$ cat src/rtl/prog_loader.sv
// prog_loader: streams encoded instructions into an instruction memory.
//
// A start pulse opens a load session at address 0. Each accepted request is
// encoded into a 24-bit word and written one cycle later. The session ends on
// in_last or when the memory is full; a halt word (24'h000000) is then written
// at the current pointer, and done pulses.
//
// Ports:
//   clk, rst_n          clock, asynchronous active-low reset
//   start               single-cycle pulse, opens a session (from IDLE/DONE)
//   in_valid/in_ready   request handshake
//   in_last             request is the final instruction
//   in_class, in_alu    opcode[3:0], opcode[5:4]
//   in_rd/in_rs/in_rt   register indices
//   in_imm              signed immediate / branch offset
//   im_wen/im_addr/im_wdata  instruction-memory write port
//   busy, done, err, count   status
//
// Optional feature: define PROG_LOADER_IMM_CHECK_EN to reject immediate/branch
// requests whose in_imm does not fit in 10 signed bits.
module prog_loader #(
  parameter int unsigned ADDR_W = 8
) (
  input  logic              clk,
  input  logic              rst_n,
  input  logic              start,
  input  logic              in_valid,
  output logic              in_ready,
  input  logic              in_last,
  input  logic [3:0]        in_class,
  input  logic [1:0]        in_alu,
  input  logic [3:0]        in_rd,
  input  logic [3:0]        in_rs,
  input  logic [3:0]        in_rt,
  input  logic [15:0]       in_imm,
  output logic              im_wen,
  output logic [ADDR_W-1:0] im_addr,
  output logic [23:0]       im_wdata,
  output logic              busy,
  output logic              done,
  output logic              err,
  output logic [ADDR_W:0]   count
);

  typedef enum logic [1:0] {StIdle, StLoad, StFlush, StDone} state_e;

  localparam logic [ADDR_W-1:0] LastAddr = {ADDR_W{1'b1}};

  state_e            state_q, state_d;
  logic [ADDR_W-1:0] ptr_q, ptr_d, ptr_inc;
  logic [ADDR_W:0]   count_q, count_d;
  logic              err_q, err_d;
  logic              done_q, done_d;
  logic              wen_q, wen_d;
  logic [ADDR_W-1:0] addr_q, addr_d;
  logic [23:0]       wdata_q, wdata_d;

  logic [5:0]  opcode;
  logic        is_rtype, is_branch, illegal, accept;
  logic [23:0] word;

  assign opcode  = {in_alu, in_class};
  assign ptr_inc = ptr_q + ADDR_W'(1);

  // Instruction encoding
  always_comb begin
    is_rtype  = ~in_class[3];
    is_branch = (in_class[3:1] == 3'b110);
    if (is_rtype) begin
      word = {opcode, in_rd, in_rs, in_rt, 6'b000000};
    end else if (is_branch) begin
      word = {opcode, in_rs, in_rt, in_imm[9:0]};
    end else begin
      word = {opcode, in_rd, in_rs, in_imm[9:0]};
    end
  end

`ifdef PROG_LOADER_IMM_CHECK_EN
  logic imm_class, imm_fits;
  // Classes 8..13 carry an immediate/offset; it fits if bits [15:9] all agree.
  assign imm_class = in_class[3] & (in_class[3:1] != 3'b111);
  assign imm_fits  = (in_imm[15:9] == 7'h00) || (in_imm[15:9] == 7'h7f);
  assign illegal   = (opcode == 6'b000000) || (imm_class && !imm_fits);
`else
  logic unused_imm;
  assign unused_imm = ^in_imm[15:10];
  assign illegal    = (opcode == 6'b000000);
`endif

  // The last address is reserved for the halt word.
  assign in_ready = (state_q == StLoad) && (ptr_q != LastAddr);
  assign accept   = in_valid & in_ready;

  always_comb begin
    state_d = state_q;
    ptr_d   = ptr_q;
    count_d = count_q;
    err_d   = err_q;
    done_d  = 1'b0;
    wen_d   = 1'b0;
    addr_d  = addr_q;
    wdata_d = wdata_q;
    unique case (state_q)
      StIdle, StDone: begin
        if (start) begin
          state_d = StLoad;
          ptr_d   = '0;
          count_d = '0;
          err_d   = 1'b0;
        end
      end
      StLoad: begin
        if (accept) begin
          if (illegal) begin
            err_d = 1'b1;
            if (in_last) state_d = StFlush;
          end else begin
            wen_d   = 1'b1;
            addr_d  = ptr_q;
            wdata_d = word;
            ptr_d   = ptr_inc;
            count_d = count_q + (ADDR_W + 1)'(1);
            if (in_last) begin
              state_d = StFlush;
            end else if (ptr_inc == LastAddr) begin
              // Memory full without a final instruction.
              err_d   = 1'b1;
              state_d = StFlush;
            end
          end
        end
      end
      StFlush: begin
        wen_d   = 1'b1;
        addr_d  = ptr_q;
        wdata_d = 24'h000000;
        count_d = count_q + (ADDR_W + 1)'(1);
        done_d  = 1'b1;
        state_d = StDone;
      end
      default: state_d = StIdle;
    endcase
  end

  always_ff @(posedge clk or negedge rst_n) begin
    if (!rst_n) begin
      state_q <= StIdle;
      ptr_q   <= '0;
      count_q <= '0;
      err_q   <= 1'b0;
      done_q  <= 1'b0;
      wen_q   <= 1'b0;
      addr_q  <= '0;
      wdata_q <= '0;
    end else begin
      state_q <= state_d;
      ptr_q   <= ptr_d;
      count_q <= count_d;
      err_q   <= err_d;
      done_q  <= done_d;
      wen_q   <= wen_d;
      addr_q  <= addr_d;
      wdata_q <= wdata_d;
    end
  end

  assign im_wen   = wen_q;
  assign im_addr  = addr_q;
  assign im_wdata = wdata_q;
  assign busy     = (state_q == StLoad) || (state_q == StFlush);
  assign done     = done_q;
  assign err      = err_q;
  assign count    = count_q;

endmodule

$ cat config.mk
export PLATFORM = asap7
export DESIGN_NAME = prog_loader
export DESIGN_NICKNAME = d
export VERILOG_FILES = /design/src/rtl/prog_loader.sv
export SDC_FILE = /design/constraint.sdc
export NUM_CORES = 1
export LEC_CHECK = 0
export BUFFER_PORTS_ARGS = -buffer_cell BUFx4_ASAP7_75t_R
export CORE_MARGIN = 1.2
export CORE_UTILIZATION = 58
export CORNER = TC
export DETAILED_ROUTE_END_ITERATION = 8
export GPL_TIMING_DRIVEN = 0
export MAX_ROUTING_LAYER = M5
export PLACE_DENSITY = 0.95
export SYNTH_ARGS = -nofsm -noshare
export SYNTH_HDL_FRONTEND = slang
export SYNTH_SLANG_ARGS = --single-unit
$ cat constraint.sdc
# times in ps, capacitances in fF
create_clock -name clk -period 680 [get_ports clk]
set_input_delay 0 -clock clk [delete_from_list [all_inputs] [get_ports clk]]
set_output_delay 0 -clock clk [all_outputs]
set_load 5 [all_outputs]
==> flow_summary.yaml, run 1 <==
power:
  combPwrFrac_pct: 61.5
  power_density_nw_per_um2: 8840
  power.internal_w: 0.000300
  swShare_pct: 42.1
  p_leak_nw: 43.7
  power.total_w: 0.000518
  p_sw_w: 0.000218
  pwr-share-seq_pct: 29.1
  pwr-share-clk_pct: 9.4
  peakVddDrop_v: 0.00267
synthesis:
  synth_top_cell_area_share_pct: 48.1
  syn_avg_cell_area_um2: 0.138
  synth_cells: 309
  synth_cell_type_count: 33
  synth_seq_cells: 54
  synthTopCellsByArea: "DFFASRHQNx1, INVx1, OA211x2"
  yosysSeqAreaShare_pct: 48.1
  ys.flop_type: "DFFASRHQNx1"
  async_flop_share_pct: 100
  synth.largest_area_cell: "DFFASRHQNx1"
  yosys_warnings: 1
  synthesis.area_um2: 42.6
route:
  drt_iter0_drc: 83
  drt_pass1_iterations: 4
  drc_errors: 0
  vias_per_cell: 6.45
  dr_total_vias: 3566
  wl_um: 982
  wl_per_cell_um: 1.78
  drtAntennaViolNets: 0
place:
  io_buffer_count: 78
  dp_hpwl_um: 721
  place.gp.congestion: 0.634
finish:
  layout_common_cells: "BUFx4, INVx1, BUFx2, DFFASRHQNx1, TIEHIx1"
  antennaDiodeCount: 0
  drive_above_1_share_pct: 43.4
  multi_input_area_um2: 18.1
  layout.nets: 529
  nFillCells: 297
  final_common_cell: "BUFx4"
  seq_area_um2: 20.5
  area_growth_pct: 37.7
floorplan:
  initial_core_util_pct: 60.0
  rows: 31
  num_io_pins: 85
  die_x_um: 11.0
  core_area_um2: 71.0
  die_area_um2: 120
  die_h_um: 11.0
timing:
  finClkSkew_ps: 7.78
  worstMarginPinSlew_ps: 237
  slew_headroom_pct: 26.0
  max_freq_mhz: 3010
  final_hold_viol_count: 0
  hold_ws_ps: 5.04
  drv_slew: 0
  setup_viol: 0
  finalCritPeriodShare_pct: 48.9
  setup_tns_ps: 0
  rsz0062_at_grt: "false"
  post-route-min-period_ps: 332
worst_setup_path:
  worstPathMaxFanout: 10
  timing.rr.end: "im_wdata[3]$_DFFE_PN0P_"
  reg2reg_depth: 8
  worstPathArrival_ps: 375
  critPathLaunchType: "register"
  worst-setup-path-type: "reg2reg"
  cp.required_ps: 723
  worst_setup_path_end_kind: "register"
  crit-reg2reg-launch: "ptr_q[2]$_DFFE_PN0P_"
  r2r_slack_ps: 348
grt:
  grt-ovfl-total: 0
  grt_pass1_wl_um: 1610
  grt_pass1_vias: 3346
  grt_usage_pct: 13.1
  grt_max_degree: 55
cts:
  clock-root-buffer: "BUFx2"
  post-cts-setup-buffers: 0
  clkTransAtPathRegs_ps: 48
  numCtsBuffers: 5
  cts-resized-gates: 0
  cts_max_level: 2
  clk_path_buf_depth: 2
  clock_sinks: 54
  insertion_delay_ps: 59
  tritoncts: "built"
min_path:
  min_to: "im_wdata[7]$_DFFE_PN0P_"
  holdPathStages: 4
  worstHoldStart: "in_imm[7]"
  hp-class: "in2reg"
run:
  drv_cap: 0
run_status:
  status: "finished, final reports clean"
==> how the worst max path moves through the flow <==
| stage | startpoint | end | slack, ps |
|---|---|---|---|
| 2_1_floorplan | ptr_q[2]$_DFFE_PN0P_ | count[8]$_DFFE_PN0P_ | 396 |
| 3_3_place_gp | ptr_q[2]$_DFFE_PN0P_ | im_wdata[3]$_DFFE_PN0P_ | 378 |
| 3_5_place_dp | ptr_q[2]$_DFFE_PN0P_ | im_wdata[3]$_DFFE_PN0P_ | 375 |
| 4_1_cts | ptr_q[2]$_DFFE_PN0P_ | im_wdata[3]$_DFFE_PN0P_ | 351 |
| 5_1_grt | ptr_q[2]$_DFFE_PN0P_ | im_wdata[4]$_DFFE_PN0P_ | 340 |
| 6_report | ptr_q[2]$_DFFE_PN0P_ | im_wdata[3]$_DFFE_PN0P_ | 348 |
==> kinds of logic (layout without fill, tap and decap cells) <==
group / Yosys count / count (layout) / share of synthesized area [%]
AOI/OAI and AO/OA: 69 / 69 / 18.4
xor gates and xnor gates: 1 / 1 / 0.377
buffers and inverters: 74 / 203 / 9.28
DFF: 54 / 54 / 48.1
other: 1 / 54 / 0.103
and+or+nand+nor: 110 / 110 / 23.7
==> cells in the mapped netlist (2+ instances only) <==
cell type,n
INVx1,59
DFFASRHQNx1,54
NAND2x1,25
AND2x2,23
OA211x2,19
OR3x1,17
AND3x1,15
AO21x1,14
OA21x2,12
NOR2x1,9
AO32x1,7
OR2x2,7
AOI21x1,6
BUFx2,6
BUFx3,5
OR4x1,5
AO221x1,4
BUFx6f,3
OAI21x1,3
AND4x2,2
NOR3x1,2
==> registers in the layout (all words and copies together), names as in the netlist <==
register  cells
done          1
ptr_q         8
count         9
im_wen        1
err           1
im_addr       8
im_wdata     24
state_q       2
==> cell type report <==
type                       instances  area share [%]
tap                               62            3.08
inverter                          60            4.50
clock buffer                       7            1.27
timing repair buffer             121            18.9
sequential                        54            34.9
buffer                            14            2.24
clock inverter                     1           0.149
tie                               54            4.03
multi-input combinational        180            30.9
==> power by group through the flow <==
| stage | Clock (W) | Sequential (W) | Combinational, W |
|---|---|---|---|
| 6_report | 0.0000486 | 0.000151 | 0.000319 |
| 4_1_cts | 0.0000492 | 0.000151 | 0.000317 |
| 5_1_grt | 0.0000512 | 0.000153 | 0.000331 |
| 3_3_place_gp | 0 | 0.000153 | 0.000304 |
| 2_1_floorplan | 0 | 0.000151 | 0.000226 |
| 3_5_place_dp | 0 | 0.000154 | 0.000308 |
==> worst max-delay path: stages, from the launching register on <==
cell	delay (ps)
DFFASRHQNx1	85
OR4x2	60
OAI21x1	23
OR3x1	22
BUFx3	25
AND2x4	26
BUFx3	27
AO32x1	29
BUFx2	19
==> per-layer routing <==
metal,vias up,wire (um),GRT usage [%]
M4,50,108,2.02
M1,1329,-,-
M6,0,0,-
M2,1884,329,22.7
M3,303,502,21.2
M5,0,42,2.84
M7,-,0,-
==> per-stage QoR <==
step	worst slack, ps	std cells	util, %	area, um2
2_1_floorplan	396	362	-	44.9
3_3_place_gp	378	502	77.0	54.7
3_5_place_dp	375	502	77.0	54.7
4_1_cts	351	553	82.6	58.6
5_1_grt	340	553	82.6	58.6
6_report	348	553	82.6	58.6
==> timing repair <==
action                                  in CTS  in global routing
hold buffers                                43                  0
endpoints found under the setup margin       0                  0
endpoints found under the hold margin       79                  0
(Power assumes the default switching activity.)
==> inputs of run 2 (changes only) <==
- CORE_UTILIZATION: 58 -> 49
- PLACE_DENSITY: 0.95 -> 0.87
- clock period: 680 -> 267 ps (I/O delays scaled with it)
==> flow_summary.yaml, run 2 (synthesis gave the netlist of run 1 again) <==
place:
  place.gp.congestion: 0.569
  io_buffer_count: 78
  dp_slack_ps: -34.0
  dp_hpwl_um: 716
cts:
  clkTransAtPathRegs_ps: 56
  clk_path_buf_depth: 2
  numCtsBuffers: 5
  cts_max_level: 2
  clock-root-buffer: "BUFx2"
  insertion_delay_ps: 61
  clock_sinks: 54
  tritoncts: "built"
timing:
  rsz0062_at_grt: "true"
  finalCritPeriodShare_pct: 109
  finClkSkew_ps: 8.98
  setup_slack_ps: -25.2
  post-route-min-period_ps: 292
  final_hold_viol_count: 0
  setup_viol: 46
  worstMarginPinSlew_ps: 255
  setup_tns_ps: -565
  max_freq_mhz: 3420
  drv_slew: 0
  slew_headroom_pct: 20.2
finish:
  layout_common_cells: "BUFx4, INVx1, DFFASRHQNx1, TIEHIx1, BUFx2"
  layout.nets: 558
  largest_reg_flops: 24
  drive_above_1_share_pct: 48.1
  final_common_cell: "BUFx4"
  area_growth_pct: 47.1
  antennaDiodeCount: 0
power:
  swShare_pct: 41.8
  peakVddDrop_v: 0.00649
  power.total_w: 0.00140
  pwr-share-seq_pct: 27.2
  combPwrFrac_pct: 65.3
  p_sw_w: 0.000586
  p_leak_nw: 51.2
  power_density_nw_per_um2: 22400
  pwr-share-clk_pct: 7.5
  power.internal_w: 0.000814
grt:
  grt_usage_pct: 12.1
  grt-ovfl-total: 0
  grt_pass1_vias: 3469
  grt_max_degree: 55
  grt_pass1_wl_um: 1680
route:
  drtAntennaViolNets: 0
  dr_total_vias: 3675
  drt_iter0_drc: 108
  drc_errors: 0
  wl_per_cell_um: 1.77
  vias_per_cell: 6.27
  wl_um: 1040
  drt_pass1_iterations: 4
run:
  drv_cap: 0
worst_setup_path:
  reg2reg_depth: 5
  worst-setup-path-type: "reg2reg"
  critPathLaunchType: "register"
  worstPathMaxFanout: 4
  worstPathArrival_ps: 335
  r2r_slack_ps: -25
  cp.required_ps: 310
  worst_setup_path_end_kind: "register"
floorplan:
  core_area_um2: 82.3
  die_h_um: 11.7
  num_io_pins: 85
  rows: 33
  initial_core_util_pct: 51.7
  die_x_um: 11.7
  die_area_um2: 137
run_status:
  violations: "setup timing"
  status: "complete, but fails checks"
min_path:
  holdPathStages: 4
  hp-class: "in2reg"
-- run 2: path summary, 6_finish.rpt --
path                                      start                       to
min in group asynchronous                 rst_n     count[7]$_DFFE_PN0P_
max in group asynchronous                 rst_n     ptr_q[4]$_DFFE_PN0P_
max                        ptr_q[6]$_DFFE_PN0P_     count[8]$_DFFE_PN0P_
min reg2reg                count[6]$_DFFE_PN0P_     count[6]$_DFFE_PN0P_
max reg2reg                ptr_q[6]$_DFFE_PN0P_     count[8]$_DFFE_PN0P_
min                                   in_imm[6]  im_wdata[6]$_DFFE_PN0P_
-- run 2: layer usage --
layer	track usage, %	wire, um
M2	20.7	357
M3	19.8	529
M4	2.14	111
M5	2.35	43
M6	-	0
M7	-	0
-- run 2: cell type report --
class | instances | area, um2
Sequential cell | 54 | 20.5
Fill cell | 377 | 19.7
Multi-Input combinational cell | 180 | 18.4
Timing Repair Buffer | 154 | 15.0
Inverter | 60 | 2.71
Tie cell | 54 | 2.36
Tap cell | 66 | 1.92
Buffer | 10 | 1.12
Clock buffer | 5 | 0.365
Clock inverter | 3 | 0.248
-- run 2: critical path: stages (launching register included) --
cell and delay (ps):
DFFASRHQNx1 82, OR4x1 51, OR4x1 50, NAND3x1 28, OA31x2 35, AO32x1 25
-- run 2: timing repair --
action                                  in CTS  in global routing
endpoints found under the hold margin       80                  1
setup buffers                               18                 12
hold buffers                                44                  1
gates cloned                                 3                  0
pin swaps                                   23                  9
endpoints found under the setup margin      51                 53
gates resized for setup                     28                 13
-- run 2: power groups by stage --
stage	combinational [W]	sequential, W	clock (W)
floorplan	0.000583	0.000385	0
global placement	0.000787	0.000389	0
detailed placement	0.000795	0.000391	0
CTS	0.000882	0.000378	0.000105
global route	0.000951	0.000385	0.000111
finish	0.000915	0.000380	0.000105
-- run 2: per-stage QoR --
step / hold WS (ps) / utilization (%) / area [um2] / std cells
global placement: 29.1 / 66.8 / 55.0 / 506
CTS: 1.53 / 74.9 / 61.7 / 578
floorplan: -21.2 / - / 45.1 / 362
finish: 1.24 / 76.1 / 62.6 / 586
detailed placement: 29.7 / 66.8 / 55.0 / 506
global route: 0.227 / 76.1 / 62.6 / 586
